$ cat src/rtl/expr_pkg.sv
// Shared encodings and defaults for the expression solver datapath.
package expr_pkg;

   localparam int unsigned W_DEF = 16;

   localparam logic OP_ADD = 1'b1;
   localparam logic OP_SUB = 1'b0;

   typedef enum logic [1:0] {
      SEL_A_X = 2'b00,
      SEL_A_S = 2'b01,
      SEL_A_H = 2'b10,
      SEL_A_K = 2'b11
   } sel_a_e;

   typedef enum logic [1:0] {
      SEL_B_S  = 2'b00,
      SEL_B_C1 = 2'b01,
      SEL_B_H  = 2'b10,
      SEL_B_C2 = 2'b11
   } sel_b_e;

   // 2'b01 is an alias of pass-through
   typedef enum logic [1:0] {
      SH_PASS = 2'b00,
      SH_SHL  = 2'b10,
      SH_SAR  = 2'b11
   } sh_sel_e;

endpackage

$ cat src/rtl/expr_alu.sv
// Combinational add/subtract with signed-overflow detect and post-shift.
module expr_alu
   import expr_pkg::*;
#(
   parameter int unsigned W = W_DEF
) (
   input  logic [W-1:0] a_i,
   input  logic [W-1:0] b_i,
   input  logic         op_i,
   input  logic [1:0]   m2_i,
   output logic [W-1:0] shifted_o,
   output logic         ovf_o
);

   logic [W-1:0] sum;

   always_comb begin
      sum       = '0;
      ovf_o     = 1'b0;
      shifted_o = '0;
      if (op_i == OP_ADD) begin
         sum   = a_i + b_i;
         ovf_o = (a_i[W-1] == b_i[W-1]) && (sum[W-1] != a_i[W-1]);
      end else begin
         sum   = a_i - b_i;
         ovf_o = (a_i[W-1] != b_i[W-1]) && (sum[W-1] != a_i[W-1]);
      end
      // overflow reflects the add/sub only; bits lost by the shift are ignored
      case (sh_sel_e'(m2_i))
         SH_SHL:  shifted_o = {sum[W-2:0], 1'b0};
         SH_SAR:  shifted_o = {sum[W-1], sum[W-1:1]};
         default: shifted_o = sum;
      endcase
   end

endmodule

$ cat src/rtl/expression_datapath.sv
// Expression solver datapath: X/S/H working registers, shared ALU, and a
// valid/ready result register with sticky overflow and overrun flags.
module expression_datapath
   import expr_pkg::*;
#(
   parameter int unsigned  W   = W_DEF,
   parameter logic [W-1:0] K_A = W'(0),
   parameter logic [W-1:0] C1  = W'(1),
   parameter logic [W-1:0] C2  = W'(2)
) (
   input  logic         clk,
   input  logic         rst,
   input  logic [W-1:0] x_in,
   input  logic         LX,
   input  logic         LS,
   input  logic         LH,
   input  logic         OP,
   input  logic [1:0]   M0,
   input  logic [1:0]   M1,
   input  logic [1:0]   M2,
   input  logic         completed,
   output logic [W-1:0] result,
   output logic         result_valid,
   input  logic         result_ready,
   output logic         overflow,
   output logic         overrun
);

   logic [W-1:0] x_q, x_d, s_q, s_d, h_q, h_d, result_q, result_d;
   logic         valid_q, valid_d, ovf_q, ovf_d, overrun_q, overrun_d;
   logic [W-1:0] op_a, op_b, alu_val;
   logic         alu_ovf;

   expr_alu #(.W(W)) u_alu (
      .a_i       (op_a),
      .b_i       (op_b),
      .op_i      (OP),
      .m2_i      (M2),
      .shifted_o (alu_val),
      .ovf_o     (alu_ovf)
   );

   // Operand muxes
   always_comb begin
      op_a = x_q;
      op_b = s_q;
      case (sel_a_e'(M0))
         SEL_A_X: op_a = x_q;
         SEL_A_S: op_a = s_q;
         SEL_A_H: op_a = h_q;
         SEL_A_K: op_a = K_A;
         default: op_a = x_q;
      endcase
      case (sel_b_e'(M1))
         SEL_B_S:  op_b = s_q;
         SEL_B_C1: op_b = C1;
         SEL_B_H:  op_b = h_q;
         SEL_B_C2: op_b = C2;
         default:  op_b = s_q;
      endcase
   end

   // Next-state for working registers, flags and result handshake
   always_comb begin
      x_d       = x_q;
      s_d       = s_q;
      h_d       = h_q;
      result_d  = result_q;
      valid_d   = valid_q;
      ovf_d     = ovf_q;
      overrun_d = overrun_q;

      if (LX) x_d = x_in;
      if (LS) s_d = alu_val;
      if (LH) h_d = alu_val;

      if ((LS || LH) && alu_ovf) ovf_d = 1'b1;
      else if (LX)               ovf_d = 1'b0;

      // capture reads s_q, i.e. S before any same-cycle LS write
      if (completed) begin
         result_d = s_q;
         valid_d  = 1'b1;
         if (valid_q && !result_ready)     overrun_d = 1'b1;
         else if (valid_q && result_ready) overrun_d = 1'b0;
      end else if (valid_q && result_ready) begin
         valid_d   = 1'b0;
         overrun_d = 1'b0;
      end
   end

   always_ff @(posedge clk or posedge rst) begin
      if (rst) begin
         x_q       <= '0;
         s_q       <= '0;
         h_q       <= '0;
         result_q  <= '0;
         valid_q   <= 1'b0;
         ovf_q     <= 1'b0;
         overrun_q <= 1'b0;
      end else begin
         x_q       <= x_d;
         s_q       <= s_d;
         h_q       <= h_d;
         result_q  <= result_d;
         valid_q   <= valid_d;
         ovf_q     <= ovf_d;
         overrun_q <= overrun_d;
      end
   end

   assign result       = result_q;
   assign result_valid = valid_q;
   assign overflow     = ovf_q;
   assign overrun      = overrun_q;

endmodule

$ cat config.mk
export PLATFORM = ihp-sg13g2
export DESIGN_NAME = expression_datapath
export DESIGN_NICKNAME = d
export VERILOG_FILES = /design/src/rtl/expr_pkg.sv /design/src/rtl/expr_alu.sv /design/src/rtl/expression_datapath.sv
export SDC_FILE = /design/constraint.sdc
export NUM_CORES = 1
export LEC_CHECK = 0
export BUFFER_PORTS_ARGS = -buffer_cell sg13g2_buf_4
export CAP_MARGIN = 25
export CORE_UTILIZATION = 28
export DETAILED_ROUTE_END_ITERATION = 10
export GPL_ROUTABILITY_DRIVEN = 0
export HOLD_SLACK_MARGIN = 0.05
export SYNTH_ARGS = -nofsm -noshare
export SYNTH_HDL_FRONTEND = slang
export SYNTH_SLANG_ARGS = --single-unit
$ cat constraint.sdc
create_clock -name clk -period 2.95 [get_ports clk]
set_input_delay 0.885 -clock clk [delete_from_list [all_inputs] [get_ports clk]]
set_output_delay 0.885 -clock clk [all_outputs]
set_load 0.005 [all_outputs]
==> impl_metrics.py, run 1 <==
metrics = {
    "run_status": {
        "status": "finished with violations",
        "violations": "max-fanout violations",
    },
    "cts": {
        "cts-root-buf": "buf_8",
        "htree_levels": 4,
        "path_clk_slew_ns": 0.03,
        "cts_hold_buf": 0,
        "clk_latency_ns": 0.29,
        "cts.sinks": 67,
        "cts_buffers": 17,
        "cts_tree": "done",
        "clockBufferDepth": 2,
        "cts_resized": 0,
    },
    "drt": {
        "vias_per_cell": 6.234,
        "drc": 0,
        "drtAntennaViolNets": 0,
        "wl_metal3_mm": 9.100,
        "route.vias.total": 4794,
        "wl_per_cell_um": 25.49,
        "firstDrtPassIters": 5,
        "drt-total-wl_mm": 19.60,
        "wl_metal2_mm": 10.05,
        "route.metal4.wl_um": 422,
        "drt_iter0_markers": 171,
    },
    "sta": {
        "setup_viol": 0,
        "grt_setup_unrepaired": "true",
        "period_share_pct": 94.24,
        "max_freq_mhz": 359.7,
        "drv_slew": 0,
        "drv_fanout": 1,
        "tightest_slew_ns": 0.3656,
        "fin_crit_ns": 2.780,
        "hold_viol_final": 0,
        "finClkSkew_ns": 0.006721,
        "max-slew-margin-rel_pct": 85.42,
    },
    "floorplan": {
        "num_tap_cells": 0,
        "die_y_um": 216.9,
        "num_rows": 47,
        "fp.dieW_um": 216.9,
        "core_mm2": 0.03223,
        "fp.dieArea_mm2": 0.04706,
        "num_io_pins": 49,
        "start_util_pct": 28.75,
    },
    "placed_design": {
        "port_buffers": 48,
        "placed_area_mm2": 0.01037,
        "hpwl_mm": 16.07,
        "placed_cells": 732,
    },
    "power_and_ir_drop": {
        "p_sw_share_pct": 29.50,
        "ir_drop_mv": 6.146,
        "pwr-share-comb_pct": 36.7,
        "p_int_uw": 3367,
        "p_clk_share_pct": 24.2,
        "p_sw_uw": 1409,
        "power_frac_seq_pct": 39.1,
        "p_per_area_mw_per_mm2": 424.7,
        "leakage_uw": 1.388,
    },
    "global_routing": {
        "grt.overflow.total": 0,
        "grt_antenna_before_repair": 0,
        "grt_usage_pct": 5.489,
        "grt_max_degree": 17,
        "grt_pass1_vias": 4885,
        "grt_pass1_wl_mm": 30.77,
    },
    "worst_setup_path": {
        "critPathLaunchType": "input pin",
        "cp.required_ns": 3.08,
        "r2r_slack_ns": 0.76,
        "worstSetupPathType": "in -> reg",
        "cp-end-kind": "flop",
        "worstPathMaxFanout": 8,
        "worst_r2r_path_depth": 13,
        "reg2reg_to": "s_q[8]",
        "r2r_start": "s_q[4]",
        "arrival_ns": 2.92,
    },
    "finish": {
        "multiInputGateArea_mm2": 0.005331,
        "drive_above_1_share_pct": 11.18,
        "fin_cells": 769,
        "final_util_pct": 34.89,
        "diodes": 0,
        "seqCellArea_mm2": 0.003282,
        "postLayoutCellArea_mm2": 0.01125,
        "area_growth_pct": 21.36,
        "fin_nets": 788,
        "final_common_cell": "buf_1",
        "final_cell_mix": "buf_1, mux2_1, dfrbpq_1",
        "nFillCells": 2060,
    },
    "hold_path": {
        "hp-start": "overrun",
        "min_path_cells": 2,
        "min_path_type": "reg -> reg",
        "hold_end": "overrun",
    },
    "synth": {
        "syn-cell-area_mm2": 0.009268,
        "yosysSeqAreaShare_pct": 35.42,
        "ys_warn_count": 1,
        "syn_nets": 644,
        "ys_types": 35,
        "synth-seq-cells": 67,
        "netlist_instances": 614,
        "avgSynthCellArea_um2": 15.09,
    },
    "run": {
        "maxCapViolCount": 0,
    },
}
## how the worst max path moves through the flow
stage,from,end,slack [ns]
2_1_floorplan,M0[1],h_q[14],0.17
3_3_place_gp,M0[0],h_q[11],-0.12
3_5_place_dp,M0[0],s_q[14],-0.15
4_1_cts,M0[0],s_q[14],0.13
5_1_grt,M0[0],s_q[14],0.001
6_report,M0[0],s_q[8],0.17
## layout make-up
class	instances	area share [%]
clock buffers	17	6.662
clock inverters	13	0.6291
inverters	18	0.9034
multi-input cells	481	47.39
flip-flops and latches	67	29.18
repair buffers	173	15.23
## kinds of logic (layout without fill, tap and decap cells)
| group | after synthesis | in the layout | synth area share [%] |
|---|---|---|---|
| xor+xnor | 26 | 26 | 4.073 |
| simple gates | 213 | 213 | 19.70 |
| buf+inv | 66 | 221 | 7.068 |
| mux | 80 | 80 | 15.66 |
| flops | 67 | 67 | 35.42 |
| compound gates | 162 | 162 | 18.08 |
## critical path, cell delays in order
cell and delay [ns]:
buf_4 0.12, buf_8 0.09, mux2_1 0.15, a22oi_1 0.17
nor2_1 0.10, nor4_1 0.17, a22oi_1 0.09, buf_4 0.10
o21ai_1 0.12, o21ai_1 0.16, o21ai_1 0.16, a21o_1 0.17
xnor2_1 0.14, nand2_1 0.10, a221oi_1 0.17
## per-stage QoR
stage | setup slack [ns] | TNS [ns] | hold slack [ns] | total power, µW
2_1_floorplan | 0.1749 | 0 | 0.2689 | 2991
3_3_place_gp | -0.1219 | -1.186 | 0.2817 | 3568
3_5_place_dp | -0.1478 | -1.507 | 0.2923 | 3587
4_1_cts | 0.1294 | 0 | 0.3025 | 4765
5_1_grt | 0.001237 | 0 | 0.3239 | 5036
6_report | 0.1698 | 0 | 0.2974 | 4777
## Yosys cell counts
library cell	count	area, µm²
mux2_1	80	1452
dfrbpq_1	67	3282
nor2_1	51	370.1
o21ai_1	50	453.6
nand2_1	47	341.1
a21oi_1	45	408.2
a22oi_1	34	368.9
buf_1	30	217.7
nand2b_1	27	244.9
a21o_1	19	241.3
nand3_1	19	172.4
xnor2_1	18	261.3
inv_1	16	87.09
nor2b_1	15	136.1
and2_1	14	127.0
a221oi_1	12	174.2
nand4_1	10	108.9
nor3_1	9	81.65
xor2_1	8	116.1
or2_1	7	63.50
buf_2	6	54.43
buf_4	5	72.58
buf_8	5	117.9
nand3b_1	3	38.10
or3_1	3	38.10
a21oi_2	2	29.03
buf_16	2	90.72
inv_2	2	14.52
nor4_1	2	21.77
and3_1	1	12.70
and4_1	1	14.52
nand2_2	1	10.89
nor2b_2	1	12.70
nor3_2	1	16.33
or4_1	1	14.52
## power by group through the flow
stage               clock [µW]  sequential [µW]  combinational, µW
finish                    1160             1870               1750
floorplan                    0             1800               1190
CTS                       1170             1870               1730
detailed placement           0             1880               1710
global route              1210             1890               1930
global placement             0             1870               1690
## state kept, by name (all words and copies together), names as in the netlist
signal,flops
result,16
overflow,1
h_q,16
x_q,16
result_valid,1
s_q,16
overrun,1
## per-layer routing
| layer | share of wire (%) | GRT usage [%] | up-vias |
|---|---|---|---|
| Metal3 | 46 | 9.468 | 97 |
| Metal2 | 51 | 12.81 | 2178 |
| Metal4 | 2.2 | 0 | 2 |
| Metal5 | 0.14 | 0 | - |
| Metal1 | - | - | 2517 |
## repair_timing
item,in CTS,in global routing
endpoints found under the hold margin,0,0
setup endpoints to repair,0,17
setup buffers,0,7
Power figures use the tool's default switching activity.
==> inputs of run 2 (changes only) <==
--- a/config.mk
+++ b/config.mk
@@ -7,10 +7,12 @@
 export LEC_CHECK = 0
 export BUFFER_PORTS_ARGS = -buffer_cell sg13g2_buf_4
 export CAP_MARGIN = 25
+export CORE_ASPECT_RATIO = 0.8
 export CORE_UTILIZATION = 28
 export DETAILED_ROUTE_END_ITERATION = 10
 export GPL_ROUTABILITY_DRIVEN = 0
 export HOLD_SLACK_MARGIN = 0.05
+export PLACE_DENSITY_LB_ADDON = 0.05
 export SYNTH_ARGS = -nofsm -noshare
 export SYNTH_HDL_FRONTEND = slang
 export SYNTH_SLANG_ARGS = --single-unit
==> run 2 against run 1 <==
The flow still finishes with violations (max-fanout violations). Clock-buffer cell count unchanged. Clock skew grew 0.0090 ns. Via count is 0.10% higher. Cell count grew 4.3%. Flip-flop and latch count unchanged. Wire length grew 16%. Fmax decreased by 0.10%. Final area is 2.7% higher. Clock power about the same. Sequential power hardly changed.
==> impl_metrics.py, run 2 (same netlist as run 1, synthesis figures left out) <==
metrics = {
    "worst_setup_path": {
        "cpPeakStageDelay_ns": 0.21,
        "arrival_ns": 2.96,
        "slowest_stage": "o21ai_1",
        "cp.buffers_inverters": 4,
        "cp-end-kind": "flop",
        "crit_chain": "buf_8, nor2b_2, a22oi_1, buf_1, a21oi_1, o21ai_1, a22oi_1, buf_4, o21ai_1, o21ai_1, buf_1, mux2_1, xnor2_1, a21o_1, a21oi_1, mux2_1",
        "cpMostUsedCell": "o21ai_1",
        "cpLargestDelayFamily": "compound AO/OA/AOI/OAI gates",
        "critPathLaunchType": "input pin",
        "reg2reg_to": "s_q[7]",
        "worst_r2r_path_depth": 15,
        "crit_start": "M0[1]",
        "worstPathMaxFanout": 6,
        "r2r_slack_ns": 0.62,
        "worstSetupPathType": "in -> reg",
        "cp.required_ns": 3.12,
        "r2r_start": "s_q[0]",
    },
    "power_and_ir_drop": {
        "p_sw_uw": 1467,
        "p_clk_share_pct": 23.6,
        "leakage_uw": 1.356,
        "p_total_uw": 4895,
        "ir_drop_mv": 13.12,
        "power_frac_seq_pct": 38.2,
        "pwr-share-comb_pct": 38.2,
        "p_per_area_mw_per_mm2": 423.8,
        "p_sw_share_pct": 29.98,
        "p_int_uw": 3426,
    },
    "finish": {
        "fin_cells": 802,
        "final_cell_mix": "buf_1, mux2_1, dfrbpq_1",
        "final_common_cell": "buf_1",
        "fin_nets": 821,
        "diodes": 0,
        "nFillCells": 2126,
        "postLayoutCellArea_mm2": 0.01155,
        "drive_above_1_share_pct": 12.34,
        "area_growth_pct": 24.61,
    },
    "global_routing": {
        "grt_max_degree": 17,
        "grt_antenna_before_repair": 0,
        "grt_pass1_wl_mm": 35.50,
        "grt.overflow.total": 0,
        "grt_usage_pct": 6.523,
        "grt_pass1_vias": 5141,
    },
    "cts": {
        "cts-root-buf": "buf_8",
        "cts.sinks": 67,
        "path_clk_slew_ns": 0.03,
        "htree_levels": 4,
        "clockBufferDepth": 2,
        "cts_buffers": 17,
        "cts_tree": "done",
        "clk_latency_ns": 0.29,
    },
    "run_status": {
        "status": "finished with violations",
        "violations": "max-fanout violations",
    },
    "sta": {
        "hold_viol_final": 0,
        "drv_slew": 0,
        "setup_viol": 0,
        "fin_ws_ns": 0.1670,
        "fin_crit_ns": 2.783,
        "tightest_slew_ns": 0.3313,
        "drv_fanout": 1,
        "finClkSkew_ns": 0.01569,
        "max-slew-margin-rel_pct": 86.79,
        "max_freq_mhz": 359.3,
        "period_share_pct": 94.34,
    },
    "floorplan": {
        "num_io_pins": 49,
        "fp.dieArea_mm2": 0.04714,
        "num_rows": 42,
        "num_tap_cells": 0,
        "die_y_um": 197.7,
        "start_util_pct": 28.75,
        "core_mm2": 0.03223,
        "fp.dieW_um": 238.4,
    },
    "placed_design": {
        "placed_area_mm2": 0.01056,
        "port_buffers": 48,
        "placed_cells": 759,
        "hpwl_mm": 18.94,
        "pre_cts_slack_ns": -0.3602,
    },
    "hold_path": {
        "min_path_cells": 2,
        "min_path_type": "reg -> reg",
        "hold_end": "overrun",
        "hp-start": "overrun",
    },
    "drt": {
        "wl_metal2_mm": 12.52,
        "wl_per_cell_um": 28.29,
        "route.vias.total": 4799,
        "wl_metal3_mm": 10.04,
        "drt_iter0_markers": 199,
        "drt-total-wl_mm": 22.69,
        "drtAntennaViolNets": 0,
        "drc": 0,
        "route.metal4.wl_um": 133,
        "vias_per_cell": 5.984,
        "firstDrtPassIters": 4,
        "dr.max_layer_used": "Metal4",
    },
    "run": {
        "maxCapViolCount": 0,
    },
}
run 2: cell count changes in the layout (fill, tap and decap cells not counted), sizes merged:
| cell | previous run | this run |
|---|---|---|
| buf | 190 | 223 |
run 2: worst register-to-register path: cells and delay by family, from the launching register on:
kind	cells	stage delay, ns
compound gates	8	1.02
xor+xnor	1	0.18
buf+inv	3	0.36
flops	1	0.23
mux	3	0.42
run 2: final cells by class:
class                      count  area, µm²  area share, %
multi-input combinational    481       5349          46.32
timing repair buffer         206       1996          17.28
inverter                      18      101.6         0.8798
clock inverter                13      70.76         0.6127
sequential                    67       3282          28.42
clock buffer                  17      749.3          6.489
run 2: how the worst max path moves through the flow:
stage | cells past startpoint | end | slack [ns]
after global placement | 15 | s_q[8] | -0.29
after floorplan | 16 | h_q[14] | 0.17
after global routing | 17 | s_q[8] | -0.002
after detailed placement | 15 | s_q[8] | -0.36
final | 16 | s_q[7] | 0.17
after CTS | 15 | s_q[8] | 0.01
run 2: repair_timing:
action | in CTS | in global routing
endpoints found under the setup margin | 11 | 16
resized for setup | 0 | 9
pin swaps | 2 | 16
hold buffers | 0 | 0
setup buffers | 2 | 11
run 2: routing by layer:
layer   GRT usage, %  up-vias
Metal2         16.10     2174
Metal3         10.61       36
Metal1             -     2589
Metal5             0        -
Metal4             0        0
run 2: stage by stage:
step	hold slack, ns	TNS, ns	utilization (%)
floorplan	0.2689	0	-
global placement	0.2756	-4.431	32.76
detailed placement	0.2972	-5.327	32.76
CTS	0.3058	0	35.36
global route	0.3230	-0.002084	35.83
finish	0.3034	0	35.83
run 2: power groups by stage:
stage,Clock (µW),Sequential [µW],Combinational [µW]
after floorplan,0,1800,1190
after global placement,0,1880,1830
after detailed placement,0,1880,1830
after CTS,1170,1880,1840
after global routing,1200,1910,2080
final,1160,1870,1870
==> inputs of run 3 (changes only) <==
--- a/config.mk
+++ b/config.mk
@@ -5,11 +5,11 @@
 export SDC_FILE = /design/constraint.sdc
 export NUM_CORES = 1
 export LEC_CHECK = 0
-export BUFFER_PORTS_ARGS = -buffer_cell sg13g2_buf_4
 export CAP_MARGIN = 25
 export CORE_ASPECT_RATIO = 0.8
 export CORE_UTILIZATION = 28
 export DETAILED_ROUTE_END_ITERATION = 10
+export DONT_BUFFER_PORTS = 1
 export GPL_ROUTABILITY_DRIVEN = 0
 export HOLD_SLACK_MARGIN = 0.05
 export PLACE_DENSITY_LB_ADDON = 0.05
==> run 3 against run 2 <==
Worst hold slack worse by 0.0040 ns. Sequential share of layout area is 3.8 points higher. Combinational power is 15% lower. Critical path depth is 1 lower. Non-clock buffer count is 128 lower. Utilization is 4.2 points lower. The flow still finishes with violations (max-fanout violations). Clock-buffer cell count stayed put. Setup slack better by 0.11 ns. Flip-flop and latch count stayed put. Register-to-register slack better by 0.03 ns. Via count is 6.5% lower. First-iteration DRC count is 38% higher. Critical endpoint is now h_q[13].
==> impl_metrics.py, run 3 (same netlist as run 1, synthesis figures left out) <==
metrics = {
    "worst_setup_path": {
        "critPathLaunchType": "input pin",
        "worstPathMaxFanout": 8,
        "crit_cells": 15,
        "cp.required_ns": 3.11,
        "crit_chain": "nor2b_2, buf_1, a22oi_1, nand2b_1, nand4_1, buf_2, nand3_1, a221oi_1, nor3_2, buf_1, nor2_1, or4_1, and4_1, nor2_1, o21ai_1",
        "slowest_stage": "and4_1",
        "arrival_ns": 2.83,
        "cp-end-kind": "flop",
        "crit_start": "M0[1]",
        "r2r_slack_ns": 0.65,
        "worst_r2r_path_depth": 16,
        "cpLargestDelayFamily": "simple AND/OR/NAND/NOR gates",
        "r2r_start": "s_q[0]",
        "cp.buffers_inverters": 3,
        "worstSetupPathType": "in -> reg",
        "reg2reg_to": "s_q[9]",
        "cpPeakStageDelay_ns": 0.26,
    },
    "drt": {
        "drt-total-wl_mm": 22.26,
        "firstDrtPassIters": 5,
        "vias_per_cell": 6.660,
        "route.metal4.wl_um": 469,
        "drtAntennaViolNets": 0,
        "dr.max_layer_used": "Metal4",
        "drt_iter0_markers": 275,
        "wl_metal3_mm": 9.678,
        "drc": 0,
        "wl_metal2_mm": 12.11,
        "wl_per_cell_um": 33.02,
        "route.vias.total": 4489,
    },
    "placed_design": {
        "port_buffers": 0,
        "hpwl_mm": 18.08,
    },
    "finish": {
        "final_util_pct": 31.58,
        "final_cell_mix": "mux2_1, dfrbpq_1, buf_1",
        "area_growth_pct": 9.847,
        "final_common_cell": "mux2_1",
        "fin_nets": 693,
        "diodes": 0,
        "nFillCells": 2152,
        "drive_above_1_share_pct": 5.193,
    },
    "sta": {
        "hold_viol_final": 0,
        "max_freq_mhz": 374.4,
        "setup_viol": 0,
        "period_share_pct": 90.53,
        "drv_fanout": 1,
        "setup_tns_ns": 0,
        "fin_crit_ns": 2.671,
        "tightest_slew_ns": 0.3652,
        "grt_setup_unrepaired": "true",
        "max-slew-margin-rel_pct": 85.44,
        "drv_slew": 0,
        "finClkSkew_ns": 0.007030,
    },
    "cts": {
        "cts.sinks": 67,
        "cts_tree": "done",
        "path_clk_slew_ns": 0.03,
        "cts-root-buf": "buf_8",
        "cts_buffers": 17,
        "cts_hold_buf": 0,
        "cts_resized": 0,
        "clk_latency_ns": 0.29,
        "htree_levels": 4,
        "clockBufferDepth": 2,
    },
    "power_and_ir_drop": {
        "leakage_uw": 1.431,
        "p_sw_share_pct": 29.94,
        "p_int_uw": 3242,
        "p_clk_share_pct": 25.2,
        "p_per_area_mw_per_mm2": 454.7,
        "ir_drop_mv": 7.976,
        "power_frac_seq_pct": 40.4,
        "p_sw_uw": 1386,
        "pwr-share-comb_pct": 34.4,
    },
    "run_status": {
        "violations": "max-fanout violations",
        "status": "finished with violations",
    },
    "hold_path": {
        "min_path_cells": 2,
        "min_path_type": "reg -> reg",
        "hp-start": "overrun",
        "hold_end": "overrun",
    },
    "global_routing": {
        "grt_pass1_wl_mm": 33.36,
        "grt_antenna_before_repair": 0,
        "grt.overflow.total": 0,
        "grt_usage_pct": 6.308,
        "grt_pass1_vias": 4564,
        "grt_max_degree": 27,
    },
    "floorplan": {
        "num_tap_cells": 0,
        "fp.dieW_um": 238.4,
        "start_util_pct": 28.75,
        "die_y_um": 197.7,
        "num_io_pins": 49,
        "core_mm2": 0.03223,
        "num_rows": 42,
        "fp.dieArea_mm2": 0.04714,
    },
    "run": {
        "maxCapViolCount": 0,
    },
}
-- run 3: repair_timing --
action / in CTS / in global routing
setup buffers: 0 / 1
endpoints found under the hold margin: 0 / 0
setup endpoints to repair: 0 / 5
-- run 3: worst max path at each step --
stage                     slack [ns]       to
final                           0.28  h_q[13]
after global routing          -0.008   s_q[9]
after CTS                       0.15   s_q[9]
after detailed placement       -0.15   s_q[9]
after global placement         -0.16   s_q[9]
after floorplan                 0.17  h_q[14]
-- run 3: power by group through the flow --
| stage | Sequential, µW | Combinational [µW] | Clock (µW) |
|---|---|---|---|
| after floorplan | 1800 | 1190 | 0 |
| after global routing | 1920 | 1780 | 1230 |
| after CTS | 1890 | 1610 | 1190 |
| final | 1870 | 1590 | 1170 |
| after detailed placement | 1900 | 1600 | 0 |
| after global placement | 1900 | 1590 | 0 |
-- run 3: cell type report --
type / count / area, µm² / area share [%]
inverter: 18 / 101.6 / 0.9980
sequential: 67 / 3282 / 32.24
multi-input combinational: 481 / 5331 / 52.36
timing repair buffer: 78 / 645.9 / 6.345
clock buffer: 17 / 749.3 / 7.361
clock inverter: 13 / 70.76 / 0.6951
-- run 3: routing by layer --
| metal | vias to the layer above | track usage (%) |
|---|---|---|
| Metal5 | - | 0 |
| Metal4 | 0 | 0.03759 |
| Metal3 | 81 | 10.05 |
| Metal2 | 2081 | 15.81 |
| Metal1 | 2327 | - |
-- run 3: worst min-delay path, stage by stage, from the launching register on --
cell and delay [ns]:
dfrbpq_1 0.19, a21oi_1 0.05, a21oi_1 0.03
-- run 3: stage by stage --
| stage | std cells | worst slack [ns] | hold slack [ns] | power [µW] | instance area, µm² |
|---|---|---|---|---|---|
| after CTS | 673 | 0.1452 | 0.3075 | 4683 | 10170 |
| after global routing | 674 | -0.007756 | 0.3240 | 4929 | 10180 |
| after global placement | 643 | -0.1600 | 0.2954 | 3487 | 9351 |
| after floorplan | 614 | 0.1749 | 0.2689 | 2991 | 9268 |
| final | 674 | 0.2793 | 0.2994 | 4629 | 10180 |
| after detailed placement | 643 | -0.1478 | 0.2997 | 3494 | 9351 |
